[src/rtl/p88_image_loader.sv]
// rtl/p88_image_loader.sv - P88 image loader: ioctl byte stream to Konix RAM sections and ROM boot vector
module p88_image_loader #(
  parameter int ADDR_W       = 20,
  parameter int ROM_AW       = 3,
  parameter int ROM_VEC_BASE = 0,
  parameter int WR_PULSE     = 1,
  parameter int SEC_W        = 8
) (
  input  logic              clk_sys,
  input  logic              reset,
  input  logic              ioctl_download,
  input  logic              ioctl_wr,
  input  logic [7:0]        ioctl_dout,
  output logic              ioctl_wait,
  output logic              load_reset,
  output logic [ADDR_W-1:0] mem_addr,
  output logic [7:0]        mem_dout,
  output logic              ram_we,
  output logic              rom_we,
  output logic              entry_valid,
  output logic [15:0]       entry_seg,
  output logic [15:0]       entry_off,
  output logic              done,
  output logic              err,
  output logic [1:0]        err_code,
  output logic [SEC_W-1:0]  sections
);

  localparam int PW = (WR_PULSE > 1) ? $clog2(WR_PULSE) : 1;
  localparam int BW = (ADDR_W > 20) ? ADDR_W : 20;
  localparam logic [ROM_AW-1:0] ROM_BASE = ROM_AW'(ROM_VEC_BASE);

  typedef enum logic [3:0] {
    S_IDLE, S_CMD, S_C8HDR, S_CAHDR, S_DATA, S_WR, S_NEXT, S_VEC, S_ERR
  } state_t;

  state_t              r_state, w_state_n, w_cur;
  logic                r_dl_q;
  logic [2:0]          r_hidx, w_hidx_n;
  logic [15:0]         r_seg, w_seg_n, r_off, w_off_n, r_rem, w_rem_n;
  logic [ADDR_W-1:0]   r_ptr, w_ptr_n, r_addr, w_addr_n;
  logic [PW-1:0]       r_pcnt, w_pcnt_n;
  logic [2:0]          r_vidx, w_vidx_n;
  logic                r_wait, w_wait_n, r_lrst, w_lrst_n;
  logic [7:0]          r_dout, w_dout_n;
  logic                r_ram_we, w_ram_we_n, r_rom_we, w_rom_we_n;
  logic                r_ev, w_ev_n, r_done, w_done_n, r_err, w_err_n;
  logic [15:0]         r_eseg, w_eseg_n, r_eoff, w_eoff_n;
  logic [1:0]          r_code, w_code_n;
  logic [SEC_W-1:0]    r_sec, w_sec_n, w_sec_inc;
  logic                w_rise, w_fall, w_take, w_pulse_end;
  logic [BW-1:0]       w_base_full;
  logic [15:0]         w_len;

  assign w_rise      = ioctl_download & ~r_dl_q;
  assign w_fall      = ~ioctl_download & r_dl_q;
  assign w_take      = ioctl_wr & ioctl_download & ~r_wait;
  assign w_pulse_end = (r_pcnt == PW'(WR_PULSE - 1));
  assign w_sec_inc   = (r_sec == {SEC_W{1'b1}}) ? r_sec : r_sec + SEC_W'(1);
  assign w_base_full = BW'({r_seg, 4'b0000}) + BW'(r_off);
  assign w_len       = {ioctl_dout, r_rem[7:0]};

  // Boot vector layout: far JMP opcode, then offset and segment little-endian
  function automatic logic [7:0] vec_byte(input logic [2:0] idx, input logic [15:0] seg,
                                          input logic [15:0] off);
    case (idx)
      3'd0:    vec_byte = 8'hEA;
      3'd1:    vec_byte = off[7:0];
      3'd2:    vec_byte = off[15:8];
      3'd3:    vec_byte = seg[7:0];
      default: vec_byte = seg[15:8];
    endcase
  endfunction

  function automatic logic [ADDR_W-1:0] rom_addr(input logic [2:0] idx);
    logic [ROM_AW-1:0] a;
    a = ROM_BASE + ROM_AW'(idx);
    rom_addr = ADDR_W'(a);
  endfunction

  // Next-state and next-output logic for the parser and strobe sequencer
  always_comb begin
    w_state_n  = r_state;
    w_cur      = r_state;
    w_hidx_n   = r_hidx;
    w_seg_n    = r_seg;
    w_off_n    = r_off;
    w_rem_n    = r_rem;
    w_ptr_n    = r_ptr;
    w_pcnt_n   = r_pcnt;
    w_vidx_n   = r_vidx;
    w_wait_n   = r_wait;
    w_lrst_n   = r_lrst;
    w_addr_n   = r_addr;
    w_dout_n   = r_dout;
    w_ram_we_n = r_ram_we;
    w_rom_we_n = r_rom_we;
    w_ev_n     = r_ev;
    w_eseg_n   = r_eseg;
    w_eoff_n   = r_eoff;
    w_done_n   = 1'b0;
    w_err_n    = r_err;
    w_code_n   = r_code;
    w_sec_n    = r_sec;

    if (w_rise) begin
      w_lrst_n   = 1'b1;
      w_err_n    = 1'b0;
      w_code_n   = 2'b00;
      w_sec_n    = '0;
      w_ev_n     = 1'b0;
      w_wait_n   = 1'b0;
      w_ram_we_n = 1'b0;
      w_rom_we_n = 1'b0;
      w_cur      = S_CMD;
      w_state_n  = S_CMD;
    end

    if (w_fall) begin
      w_state_n  = S_IDLE;
      w_wait_n   = 1'b0;
      w_lrst_n   = 1'b0;
      w_ram_we_n = 1'b0;
      w_rom_we_n = 1'b0;
      if (!r_err) begin
        if (r_state == S_CMD) begin
          w_done_n = 1'b1;
        end else if (r_state != S_IDLE && r_state != S_ERR) begin
          w_err_n  = 1'b1;
          w_code_n = 2'b10;
        end
      end
    end else begin
      case (w_cur)
        S_CMD: begin
          if (w_take) begin
            w_hidx_n = 3'd0;
            if (ioctl_dout == 8'hC8) begin
              w_state_n = S_C8HDR;
            end else if (ioctl_dout == 8'hCA) begin
              w_state_n = S_CAHDR;
            end else begin
              w_state_n = S_ERR;
              w_err_n   = 1'b1;
              w_code_n  = 2'b01;
            end
          end
        end
        S_C8HDR: begin
          if (w_take) begin
            w_hidx_n = r_hidx + 3'd1;
            case (r_hidx)
              3'd0: w_seg_n[7:0]  = ioctl_dout;
              3'd1: w_seg_n[15:8] = ioctl_dout;
              3'd2: w_off_n[7:0]  = ioctl_dout;
              3'd3: w_off_n[15:8] = ioctl_dout;
              3'd6: w_rem_n[7:0]  = ioctl_dout;
              3'd7: begin
                w_rem_n = w_len;
                w_ptr_n = w_base_full[ADDR_W-1:0];
                if (w_len == 16'd0) begin
                  w_sec_n   = w_sec_inc;
                  w_state_n = S_CMD;
                end else begin
                  w_state_n = S_DATA;
                end
              end
              default: ;
            endcase
          end
        end
        S_DATA: begin
          if (w_take) begin
            w_addr_n   = r_ptr;
            w_dout_n   = ioctl_dout;
            w_ram_we_n = 1'b1;
            w_wait_n   = 1'b1;
            w_pcnt_n   = '0;
            w_state_n  = S_WR;
          end
        end
        S_WR: begin
          if (w_pulse_end) begin
            w_ram_we_n = 1'b0;
            w_state_n  = S_NEXT;
          end else begin
            w_pcnt_n = r_pcnt + PW'(1);
          end
        end
        S_NEXT: begin
          w_ptr_n  = r_ptr + ADDR_W'(1);
          w_rem_n  = r_rem - 16'd1;
          w_wait_n = 1'b0;
          if (r_rem == 16'd1) begin
            w_sec_n   = w_sec_inc;
            w_state_n = S_CMD;
          end else begin
            w_state_n = S_DATA;
          end
        end
        S_CAHDR: begin
          if (w_take) begin
            w_hidx_n = r_hidx + 3'd1;
            case (r_hidx)
              3'd0: w_seg_n[7:0]  = ioctl_dout;
              3'd1: w_seg_n[15:8] = ioctl_dout;
              3'd2: w_off_n[7:0]  = ioctl_dout;
              default: begin
                w_off_n[15:8] = ioctl_dout;
                w_wait_n      = 1'b1;
                w_vidx_n      = 3'd0;
                w_pcnt_n      = '0;
                w_rom_we_n    = 1'b1;
                w_addr_n      = rom_addr(3'd0);
                w_dout_n      = 8'hEA;
                w_state_n     = S_VEC;
              end
            endcase
          end
        end
        S_VEC: begin
          if (r_rom_we) begin
            if (w_pulse_end) w_rom_we_n = 1'b0;
            else             w_pcnt_n   = r_pcnt + PW'(1);
          end else if (r_vidx == 3'd4) begin
            w_eseg_n  = r_seg;
            w_eoff_n  = r_off;
            w_ev_n    = 1'b1;
            w_wait_n  = 1'b0;
            w_state_n = S_CMD;
          end else begin
            w_vidx_n   = r_vidx + 3'd1;
            w_pcnt_n   = '0;
            w_rom_we_n = 1'b1;
            w_addr_n   = rom_addr(r_vidx + 3'd1);
            w_dout_n   = vec_byte(r_vidx + 3'd1, r_seg, r_off);
          end
        end
        default: ;
      endcase
    end
  end

  // State and output registers
  always_ff @(posedge clk_sys or posedge reset) begin
    if (reset) begin
      r_state  <= S_IDLE;
      r_dl_q   <= 1'b0;
      r_hidx   <= '0;
      r_seg    <= '0;
      r_off    <= '0;
      r_rem    <= '0;
      r_ptr    <= '0;
      r_pcnt   <= '0;
      r_vidx   <= '0;
      r_wait   <= 1'b0;
      r_lrst   <= 1'b0;
      r_addr   <= '0;
      r_dout   <= '0;
      r_ram_we <= 1'b0;
      r_rom_we <= 1'b0;
      r_ev     <= 1'b0;
      r_eseg   <= '0;
      r_eoff   <= '0;
      r_done   <= 1'b0;
      r_err    <= 1'b0;
      r_code   <= '0;
      r_sec    <= '0;
    end else begin
      r_state  <= w_state_n;
      r_dl_q   <= ioctl_download;
      r_hidx   <= w_hidx_n;
      r_seg    <= w_seg_n;
      r_off    <= w_off_n;
      r_rem    <= w_rem_n;
      r_ptr    <= w_ptr_n;
      r_pcnt   <= w_pcnt_n;
      r_vidx   <= w_vidx_n;
      r_wait   <= w_wait_n;
      r_lrst   <= w_lrst_n;
      r_addr   <= w_addr_n;
      r_dout   <= w_dout_n;
      r_ram_we <= w_ram_we_n;
      r_rom_we <= w_rom_we_n;
      r_ev     <= w_ev_n;
      r_eseg   <= w_eseg_n;
      r_eoff   <= w_eoff_n;
      r_done   <= w_done_n;
      r_err    <= w_err_n;
      r_code   <= w_code_n;
      r_sec    <= w_sec_n;
    end
  end

  // Strobes are gated by the download line so an aborted download cuts them off at once
  assign ram_we      = r_ram_we & ioctl_download;
  assign rom_we      = r_rom_we & ioctl_download;
  assign ioctl_wait  = r_wait;
  assign load_reset  = r_lrst;
  assign mem_addr    = r_addr;
  assign mem_dout    = r_dout;
  assign entry_valid = r_ev;
  assign entry_seg   = r_eseg;
  assign entry_off   = r_eoff;
  assign done        = r_done;
  assign err         = r_err;
  assign err_code    = r_code;
  assign sections    = r_sec;

endmodule
[config.mk]
export PLATFORM = asap7
export DESIGN_NAME = p88_image_loader
export DESIGN_NICKNAME = d
export VERILOG_FILES = /design/src/rtl/p88_image_loader.sv
export SDC_FILE = /design/constraint.sdc
export NUM_CORES = 1
export LEC_CHECK = 0
export BUFFER_PORTS_ARGS = -buffer_cell BUFx2_ASAP7_75t_R
export CORE_ASPECT_RATIO = 1.25
export CORE_MARGIN = 0.75
export CORE_UTILIZATION = 55
export CORNER = WC
export DETAILED_ROUTE_END_ITERATION = 6
export GPL_TIMING_DRIVEN = 0
export PLACE_DENSITY_LB_ADDON = 0.1
export SLEW_MARGIN = 10
export SYNTH_ARGS = -nofsm -noshare
export SYNTH_HDL_FRONTEND = slang
export SYNTH_SLANG_ARGS = --single-unit
[constraint.sdc]
# times in ps, capacitances in fF
create_clock -name clk_sys -period 960 [get_ports clk_sys]
set_input_delay 240 -clock clk_sys [delete_from_list [all_inputs] [get_ports clk_sys]]
set_output_delay 240 -clock clk_sys [all_outputs]
set_load 2 [all_outputs]
=== Word-level counts from Yosys, hierarchy flattened ===
Index checks and enable logic that the tools add are counted.

* Register bits after elaboration: 157
* Input bits: 12
* Output and inout port bits: 77
* Logic and storage cells: 216

* $add $sub $neg: 7
* Equality and inequality tests: 34
* Multiplexer cells: 114
* Bitwise logic cells: 11
* Reduce and logical (&&, ||, !) cells: 25

{| class="wikitable"
|+ Operator list
! operator !! number
|-
| 2-to-1 mux 20 bit || 7
|-
| 2-to-1 mux 8 bit || 17
|-
| one-hot mux 16 bit (2 select lines) || 2
|-
| one-hot mux 20 bit (3 select lines) || 1
|-
| 2-to-1 mux 4 bit || 13
|-
| 2-to-1 mux 16 bit || 3
|-
| 2-to-1 mux 1 bit || 43
|-
| one-hot mux 20 bit (2 select lines) || 1
|-
| one-hot mux 8 bit (4 select lines) || 1
|-
| one-hot mux 4 bit (7 select lines) || 1
|-
| AND reduction 4 bit || 7
|-
| == test 8 bit (second input constant) || 3
|-
| 2-to-1 mux 3 bit || 8
|-
| one-hot mux 8 bit (3 select lines) || 1
|-
| adder 20 x 1 -> 20 bit (second input constant) || 1
|-
| adder 20 x 16 -> 20 bit || 1
|-
| 2-to-1 mux 2 bit || 9
|-
| AND reduction 6 bit || 3
|-
| == test 16 x 1 -> 1 bit (second input constant) || 1
|-
| == test 4 x 3 -> 1 bit (second input constant) || 4
|-
| zero test 16 bit || 1
|-
| != test 2 bit (second input constant) || 8
|-
| one-hot mux 8 bit (2 select lines) || 1
|-
| subtractor 16 x 1 -> 16 bit (second input constant) || 1
|-
| 24 further kinds || 53
|}

=== Longest topological paths before layout ===
Gate-level depths: netlist (run 1).

* Depth in word-level cells: 8
* Mapped depth: 10
* Depth with buffers taken out: 9

=== Worst setup path after synthesis (run 1) ===
No wires, ideal clock.

* Path type: input to register
* From: input port ioctl_download
* To: register r_ptr[15]
* Setup time: 37.9 ps
* Arrival: 609.5 ps
* Data required time: 922.1 ps
* Setup slack: 312.6 ps
* Stages on the path: 8
* Path buffers: 1
* Cell sequence: BUFx6f -> AND2x4 -> OR5x1 -> AO21x2 -> AND2x4 -> OR3x1 -> OA33x2 -> NAND3x2

* Word-level cells in the longest chain between the ends: 5
* Elaborated cells between the ends (all ways): 14
* Classes of those cells: eq/ne (4); mux (2); bitwise (6); reduce/logical (2)

{| class="wikitable"
|+ RTL lines
! element !! line !! text
|-
| from (decl) || 11 || <nowiki>input logic ioctl_download,</nowiki>
|-
| AND 1 bit || 55 || <nowiki>assign w_rise = ioctl_download & ~r_dl_q;</nowiki>
|-
| 2-to-1 mux 4 bit || 106 || <nowiki>if (w_rise) begin</nowiki>
|-
| == test 4 x 2 -> 1 bit or == test 4 x 3 -> 1 bit (tied branches) || 134 || <nowiki>case (w_cur)</nowiki>
|-
| != test 2 bit (no source line) or nonzero test 2 bit (tied branches) || -- ||
|-
| AND reduction 4 bit (no source line) || -- ||
|-
| to (signal assigned) || 276 || <nowiki>r_ptr <= w_ptr_n;</nowiki>
|-
| to (decl) || 41 || <nowiki>logic [ADDR_W-1:0] r_ptr, w_ptr_n, r_addr, w_addr_n;</nowiki>
|}

Several ways; a longest one is shown, not always the timed one.
A chain may end at the register's enable or synchronous reset.

=== Final worst setup path (run 1) ===
* From: input port ioctl_download
* To: register r_addr[17], in the netlist mem_addr[17]

* Word-level cells in the longest chain between the ends: 5
* Elaborated cells between the ends (all ways): 18
* Classes of those cells: eq/ne (8); mux (2); bitwise (6); reduce/logical (2)

{| class="wikitable"
|+ RTL lines
! element !! line !! text
|-
| AND 1 bit || 55 ||
|-
| 2-to-1 mux 4 bit || 106 ||
|-
| == test 4 x 3 -> 1 bit or == test 4 x 2 -> 1 bit (tied branches) || 134 ||
|-
| != test 2 bit (no source line) or nonzero test 3 bit (tied branches) || -- ||
|-
| AND reduction 7 bit (no source line) || -- ||
|-
| to (signal assigned) || 281 || <nowiki>r_addr <= w_addr_n;</nowiki>
|-
| to (decl) || 41 ||
|}

Several ways; a longest one is shown, not always the timed one.

==> impl_metrics.ini, run 1 <==
[outcome]
outcome = complete, no violations

[sta]
hold_violations = 0
grt_setup_unrepaired = false
period_share_pct = 64.0
final_critical_path_setup_slack_ps = 345
timing.setup.tns_ps = 0
fmaxAchievable_mhz = 1630
max-slew-margin-rel_pct = 54.1
worst_pin_slew_ps = 147
fin_hold_ws_ps = 81.1
post-route-min-period_ps = 615
finClkSkew_ps = 10.2
finalMaxSlewViolations = 0
setup_viol = 0

[drt]
vias = 10600
detail_route.wirelength.m2_um = 1130
drt_iter0_drc = 203
detail_route.first_pass.iterations = 5
wire_per_inst_um = 2.28
route.detailed.vias_per_inst = 7.46
drt.antenna.violating_nets = 0
dr_wl_m3_um = 1730
drc = 0
postRouteWirelength_um = 3230
detailroute.wirelength.m4_um = 293
top_layer_used = M5

[cts]
holdBufCountCts = 0
cts_buffer_depth = 2
cts_tree = built
worst_setup_hold_path_clk_slew_ps = 23
cts-buffers-inserted = 17
cts.root.buffer_cell = BUFx4
postCtsSetupBuffers = 0
htree_num_levels = 4
clock_sink_count = 156
post_cts_resize_count = 0
clk-insertion-delay-late_ps = 129

[placed_design]
dp_hpwl_um = 2390
placed_cells = 1386
place_worst_setup_slack_ps = 226
io_buffer_count = 86
gp_congestion = 0.599

[finish]
commonest_cells_after_routing_fill_and_taps_aside = DFFASRHQNx1 (156), TIEHIx1 (156), BUFx2 (142)
diodes = 0
seq_area_um2 = 59.1
syn_to_final_growth_pct = 16.9
finish.cell_count_without_fillers = 1418
layout-drive-gt1-share_pct = 33.5
n_fill_cell = 1387
multi_input_comb_area_um2 = 67.7
layout.nets = 1288

[die]
rows = 65
io-pin-count = 89
floorplan.core_area_um2 = 249
starting_density_of_the_core_pct = 55.7
die_height_um = 19.3
design.die.area_um2 = 303
die_width_um = 15.7

[global_routing]
first_pass_grt_wire_length_um = 4920
grt_start_max_net_pins = 48
gr-usage-all-layers_pct = 13.1
gr-total-overflow = 0
first_global_vias = 9266

[synthesis]
yosys-top-cells-area = DFFASRHQNx1 (43%), OA21x2 (7.4%), AO21x1 (5.7%)
ys.flop_type = DFFASRHQNx1
syn-mean-instance-area_um2 = 0.137
dominant_combinational_cell_family_by_area_after_synthesis = compound AO/OA/AOI/OAI gates
leading_area_contributor_after_synthesis = DFFASRHQNx1
ys.warnings.count = 1
synth.cell_area_um2 = 139
synth_xor_area_share_pct = 3.02
synthDistinctLibCells = 49
synth-seq-area-share_pct = 42.6
syn-instance-count = 1012
area_share_of_fa_ha_maj_cells_after_synthesis_pct = 0.998
synth-compound-area-share_pct = 25.2
yosysTopAreaCellShare_pct = 42.6
asyncSetResetFlopFracSynth_pct = 100
synth_simple_gate_area_share_pct = 19.6
synth.ff_latch_count = 156

[critical_path]
cp_data_arrival_time_ps = 699
critPathKind = in -> reg
timing.critical_path.to_type = register
worst_ep_required_time_ps = 1044
worstPathMaxFanout = 10
startpoint_type = input pin

[job]
maxCapViolCount = 0

[power_and_ir_drop]
seqPwrFrac_pct = 34.9
static-leakage-power_nw = 1830
power.combinational.fraction_pct = 43.2
power.share.clock_pct = 21.9
power-per-cell-area_nw_per_um2 = 4020
power.share.switching_pct = 36.0
internal_power_summed_over_all_cells_uw = 416
power.switching_uw = 235
power_uw = 652
vdd_drop_max_v = 0.00135

[min_path]
worst_min_delay_path_class = reg -> reg
[Yosys cell counts, drive strengths merged, types with 2 or more instances]
cell type	number
AO32	15
OA21	101
OR2	25
AO221	8
XOR2	8
MAJ	9
NOR2	25
XNOR2	18
AO22	15
INV	134
AOI21	21
OA211	18
AND2	34
OR4	15
OA221	2
AO33	3
OR5	7
AND5	4
AND3	37
OAI22	6
AND4	15
OAI21	27
OA22	6
BUF	74
NAND2	89
OA222	2
OR3	34
DFFASRHQN	156
AOI22	5
AO21	91
NAND3	4
[kinds of logic (layout without fill, tap and decap cells)]
kind of cell	count (synthesis)	after routing
other	1	156
adder cells (fa/ha/maj)	10	10
AO/OA/AOI/OAI	322	322
buffers and inverters	208	329
AND/OR/NAND/NOR	289	289
XOR/XNOR	26	26
flip-flops	156	156
[power groups by stage]
stage	Clock (mW)	Sequential (mW)	Combinational (mW)
after floorplan	0	0.223	0.232
after global placement	0	0.230	0.276
after detailed placement	0	0.230	0.280
after CTS	0.144	0.227	0.281
after global routing	0.148	0.230	0.294
final	0.143	0.227	0.282
[state kept, by name, summed over array words and instances, names as in the netlist, 8 cells and up]
name	cells
entry_off	16
entry_seg	16
mem_addr	20
mem_dout	8
r_off	16
r_ptr	20
r_rem	16
r_seg	16
sections	8
[through the flow]
stage | instance area [µm²] | utilization (%)
floorplan | 146 | -
global placement | 156 | 62.5
detailed placement | 157 | 62.9
CTS | 162 | 65.1
global route | 162 | 65.1
finish | 162 | 65.1
[worst paths after layout]
kind	start	endpoint	slack [ps]	cells after the start
worst min register to register	mem_addr[13]	mem_addr[13]	81	1
worst max register to register	r_seg[1]	r_ptr[16]	351	9
worst min-delay path	mem_addr[13]	mem_addr[13]	81	1
min in group asynchronous	reset	entry_off[9]	137	2
max in group asynchronous	reset	r_rem[11]	637	4
worst max-delay path	ioctl_download	mem_addr[17]	345	10
[metal layers]
metal | track usage, % | vias up
M7 | 0 | -
M6 | 0 | 0
M5 | 2.93 | 0
M4 | 2.64 | 93
M3 | 28.3 | 657
M2 | 30.1 | 6012
M1 | - | 3821
[worst max-delay path, cell delays in order]
cell	delay [ps]
BUFx2	27
BUFx6f	34
NAND2x2	23
BUFx6f	40
AND3x1	47
AND4x1	77
OAI21x1	67
BUFx2	70
OR3x1	54
OAI21x1	14
[layout make-up]
class	instances	area share (%)
clock buffers	25	3.03
flip-flops and latches	156	36.4
clock inverters	7	0.341
repair buffers	89	4.53
inverters	134	3.66
plain buffers	74	3.75
well taps	130	2.34
tie cells	156	4.20
multi-input cells	647	41.7
No activity file was read; power rests on OpenSTA's default activity.
==> inputs of run 2 (changes only) <==
clock period = 520 ps   (was 960 ps; I/O delays follow)
==> run 2 against run 1 <==
Net effect: the flow now finishes with violations (negative setup slack); clock skew shrank 2.3 ps; flip-flop and latch count unchanged; sequential share of layout area fell by 0.80 points; first-iteration DRC count is 20% higher; count of clock-buffer cells in the layout grew 4; non-clock buffer count rose by 28; combinational power grew 95%; largest cell class unchanged.
==> impl_metrics.ini, run 2 (same netlist as run 1, synthesis figures left out) <==
[finish]
layout.nets = 1316
n_fill_cell = 1370
post-route-util_pct = 66.6
commonest_cells_after_routing_fill_and_taps_aside = DFFASRHQNx1 (156), TIEHIx1 (156), BUFx2 (154)
finish.cell_count_without_fillers = 1446
seq_area_um2 = 59.1
design_area_um2 = 166
diodes = 0
layout-drive-gt1-share_pct = 35.9
multi_input_comb_area_um2 = 68.3
syn_to_final_growth_pct = 19.5

[cts]
cts-buffers-inserted = 17
cts_tree = built
htree_num_levels = 4
cts.root.buffer_cell = BUFx4
cts_buffer_depth = 2
worst_setup_hold_path_clk_slew_ps = 24
holdBufCountCts = 0
clk-insertion-delay-late_ps = 127
clock_sink_count = 156

[drt]
detail_route.first_pass.iterations = 4
vias = 10700
postRouteWirelength_um = 3310
drt_iter0_drc = 243
detailroute.wirelength.m4_um = 326
detail_route.wirelength.m2_um = 1110
dr_wl_m3_um = 1780
drt.antenna.violating_nets = 0
wire_per_inst_um = 2.29
route.detailed.vias_per_inst = 7.41
drc = 0

[outcome]
outcome = finished with violations
failed_checks = negative setup slack

[placed_design]
gp_congestion = 0.596
io_buffer_count = 86
placed_cells = 1386
place_worst_setup_slack_ps = -87.4
dp_hpwl_um = 2430
postPlaceCellArea_um2 = 158

[critical_path]
timing.critical_path.to_type = register
worst_path_largest_cell_delay_ps = 92
r2r_start = r_seg[0]
worstPathMaxFanout = 3
startpoint_type = register
critPathKind = reg -> reg
worst_ep_required_time_ps = 613
critical_path.slowest_cell = DFFASRHQNx1
critical_path.cell_chain = BUFx6f, NOR2x2, FAx1, MAJx2, OA221x2, OR3x1, OA221x2, OA21x2, XOR2x2, AO21x1
cp_data_arrival_time_ps = 646
critPathMostFrequentCell = OA221x2
critical_path.n_buffers_inverters = 1
worst_setup_path_startpoint = r_seg[0]
worst_path_dominant_cell_family = compound AO/OA/AOI/OAI gates

[sta]
timing.setup.tns_ps = -119
grt_setup_unrepaired = true
finClkSkew_ps = 7.92
fin_hold_ws_ps = 9.46
post-route-min-period_ps = 553
max-slew-margin-rel_pct = 44.6
period_share_pct = 106
worst_pin_slew_ps = 177
fmaxAchievable_mhz = 1810
final_critical_path_setup_slack_ps = -32.9
finalMaxSlewViolations = 0
setup_viol = 5
hold_violations = 0

[global_routing]
first_global_vias = 9718
grt.busiest_layer = M3
global_route.usage.m4_pct = 2.89
first_pass_grt_wire_length_um = 5100
gr-total-overflow = 0
gr-usage-all-layers_pct = 13.6
m3_resource_use_gr_pct = 30.3
grt_start_max_net_pins = 51
grt.m2_usage_pct = 29.5

[die]
die_width_um = 15.7
starting_density_of_the_core_pct = 55.7
die_height_um = 19.3
io-pin-count = 89
rows = 65
floorplan.core_area_um2 = 249
design.die.area_um2 = 303

[min_path]
worst_min_delay_path_class = in -> reg
worst_hold_startpoint = ioctl_download

[power_and_ir_drop]
static-leakage-power_nw = 1930
power_mw = 1.23
vdd_drop_max_v = 0.00234
power-per-cell-area_nw_per_um2 = 7400

[job]
maxCapViolCount = 0
-- run 2: changes by cell type in the layout (fill, tap and decap cells not counted), sizes merged --
cell	before	now
BUF	188	220
INV	141	137
-- run 2: final timing paths --
check	end	slack (ps)	depth (start not counted)
max	r_ptr[16]	-33	10
min	r_dl_q	9	1
max reg2reg	r_ptr[16]	-33	10
min reg2reg	mem_addr[17]	81	1
max in group asynchronous	r_rem[15]	298	4
min in group asynchronous	entry_seg[4]	27	2
-- run 2: worst reg2reg max path: cells and delay by family, from the launching register on --
kind / cells / stage delay (ps)
buffers and inverters: 1 / 37
AOI/OAI and AO/OA: 4 / 180
xor gates and xnor gates: 1 / 50
and+or+nand+nor: 2 / 74
DFF: 1 / 92
adders and majority gates: 2 / 88
-- run 2: power by group --
group	switching (mW)	leakage, nW	internal, mW
logic	0.272	1460	0.277
clock network	0.102	107	0.159
registers	0.0662	360	0.350
-- run 2: timing repair --
action                     CTS  global route
pin swaps                   12             7
setup buffers               23             8
cloned                       0             0
resized for setup            9            21
setup endpoints to repair   97            78
-- run 2: cell type report --
| type | count | share of cell area (%) |
|---|---|---|
| Timing Repair Buffer | 120 | 5.95 |
| Multi-Input combinational cell | 647 | 41.2 |
| Clock inverter | 3 | 0.132 |
| Tie cell | 156 | 4.11 |
| Sequential cell | 156 | 35.6 |
| Inverter | 134 | 3.61 |
| Buffer | 71 | 4.00 |
| Tap cell | 130 | 2.28 |
| Clock buffer | 29 | 3.12 |
-- run 2: routing by layer --
layer	part of all wire, %	vias up
M4	9.8	86
M3	54	697
M5	2.8	0
M2	34	6054
M1	-	3874
M7	0	-
M6	0	0
==> inputs of run 3 (changes only) <==
CORE_UTILIZATION = 60   (was 55)
SKIP_LAST_GASP = 1   (was unset)
clock period = 581 ps   (was 520 ps; I/O delays follow)
==> run 3 against run 2 <==
Net effect: the run now ends clean; worst hold slack better by 12 ps; flip-flop and latch count unchanged; clock skew grew 0.37 ps; sequential share of layout area up 0.74 points; largest power group unchanged; largest cell class unchanged; global-route usage grew 0.66 points; non-clock buffer count fell by 19.
==> impl_metrics.ini, run 3 (same netlist as run 1, synthesis figures left out) <==
[finish]
n_fill_cell = 1227
multi_input_comb_area_um2 = 67.8
commonest_cells_after_routing_fill_and_taps_aside = DFFASRHQNx1 (156), TIEHIx1 (156), BUFx2 (150)
layout.nets = 1297
design_area_um2 = 163
diodes = 0
seq_area_um2 = 59.1
syn_to_final_growth_pct = 17.1
layout-drive-gt1-share_pct = 33.9

[sta]
worst_pin_slew_ps = 151
final_critical_path_setup_slack_ps = 6.20
setup_viol = 0
period_share_pct = 98.9
post-route-min-period_ps = 575
finClkSkew_ps = 8.29
finalMaxSlewViolations = 0
grt_setup_unrepaired = false
fmaxAchievable_mhz = 1740
hold_violations = 0
max-slew-margin-rel_pct = 52.8

[die]
die_height_um = 18.5
starting_density_of_the_core_pct = 61.2
floorplan.core_area_um2 = 227
rows = 62
design.die.area_um2 = 280
die_width_um = 15.1
io-pin-count = 89

[global_routing]
first_global_vias = 9465
gr-total-overflow = 0
grt_start_max_net_pins = 43
first_pass_grt_wire_length_um = 4960
gr-usage-all-layers_pct = 14.3

[critical_path]
critical_path.cell_chain = BUFx3, NOR2x2, FAx1, MAJx2, OA221x2, OR3x1, OA221x2, OA21x2, XOR2x2, AO21x1
worst_path_largest_cell_delay_ps = 86
worst_ep_required_time_ps = 675
worstPathMaxFanout = 6
critical_path.slowest_cell = DFFASRHQNx1
critPathMostFrequentCell = OA221x2
critPathKind = reg -> reg
timing.critical_path.to_type = register
startpoint_type = register
cp_data_arrival_time_ps = 669

[placed_design]
gp_congestion = 0.602
io_buffer_count = 86
dp_hpwl_um = 2390
postPlaceCellArea_um2 = 157
place_worst_setup_slack_ps = -58.3

[drt]
drc = 0
postRouteWirelength_um = 3220
drt_iter0_drc = 284
detail_route.first_pass.iterations = 4
drt.antenna.violating_nets = 0
vias = 10600
wire_per_inst_um = 2.27
route.detailed.vias_per_inst = 7.46

[power_and_ir_drop]
vdd_drop_max_v = 0.00295
power-per-cell-area_nw_per_um2 = 6620
static-leakage-power_nw = 1850

[cts]
clk-insertion-delay-late_ps = 127
cts_buffer_depth = 2
cts-buffers-inserted = 17
cts_tree = built
htree_num_levels = 4
cts.root.buffer_cell = BUFx4
worst_setup_hold_path_clk_slew_ps = 25
clock_sink_count = 156

[outcome]
outcome = complete, no violations

[min_path]
worst_min_delay_path_class = in -> reg

[job]
maxCapViolCount = 0
==> run 3: changes by cell type in the layout (fill, tap and decap cells not counted), sizes merged <==
cell | before | now
INV | 137 | 138
BUF | 220 | 198
==> run 3: worst max-delay path: cells and delay by family (launching register included) <==
family	cells	cell delay, ps
buffers and inverters	1	46
AO/OA/AOI/OAI	4	186
XOR/XNOR	1	50
adder cells (fa/ha/maj)	2	96
flip-flops	1	86
AND/OR/NAND/NOR	2	77
==> run 3: area by class of cell <==
type / instances / share of cell area, %
multi-input combinational: 647 / 41.7
sequential: 156 / 36.4
timing repair buffer: 98 / 4.90
tie: 156 / 4.20
buffer: 74 / 3.80
inverter: 134 / 3.65
clock buffer: 26 / 2.97
tap: 124 / 2.22
clock inverter: 4 / 0.188
==> run 3: metal layers <==
layer | GRT usage (%) | wire (µm)
M4 | 3.38 | 345
M3 | 31.5 | 1740
M5 | 3.29 | 78
M2 | 31.2 | 1050
M6 | 0 | 0
M7 | 0 | 0
==> run 3: stage by stage <==
step | utilization (%) | TNS (ps) | power (mW) | hold slack (ps) | cells
final | 71.6 | 0 | 1.08 | 21.5 | 1419
after global routing | 71.6 | 0 | 1.11 | 13.1 | 1419
after CTS | 71.4 | 0 | 1.07 | 19.4 | 1414
after detailed placement | 69.0 | -1581 | 0.840 | 82.7 | 1380
after global placement | 68.5 | -9382 | 0.833 | 82.1 | 1377
after floorplan | - | 0 | 0.751 | 79.1 | 1167
==> run 3: worst paths after layout <==
path | slack [ps] | start | end | depth (start not counted)
hold / removal | 22 | ioctl_download | r_dl_q | 1
setup reg to reg | 6 | r_off[4] | r_ptr[16] | 10
hold reg to reg | 82 | mem_addr[9] | mem_addr[9] | 1
min in group asynchronous | 37 | reset | entry_seg[9] | 2
max in group asynchronous | 378 | reset | r_state[0] | 4
setup / recovery | 6 | r_off[4] | r_ptr[16] | 10
==> run 3: report_power, final <==
part	switching [mW]	total (mW)	internal, mW
registers	0.0617	0.375	0.313
clock network	0.0900	0.225	0.135
logic	0.235	0.476	0.239
==> run 3: what timing repair did <==
item,4_1_cts,5_1_grt
hold buffers,0,0
setup endpoints to repair,8,1
endpoints found under the hold margin,0,0
setup buffers,4,5
resized for setup,2,2
pin swaps,1,3
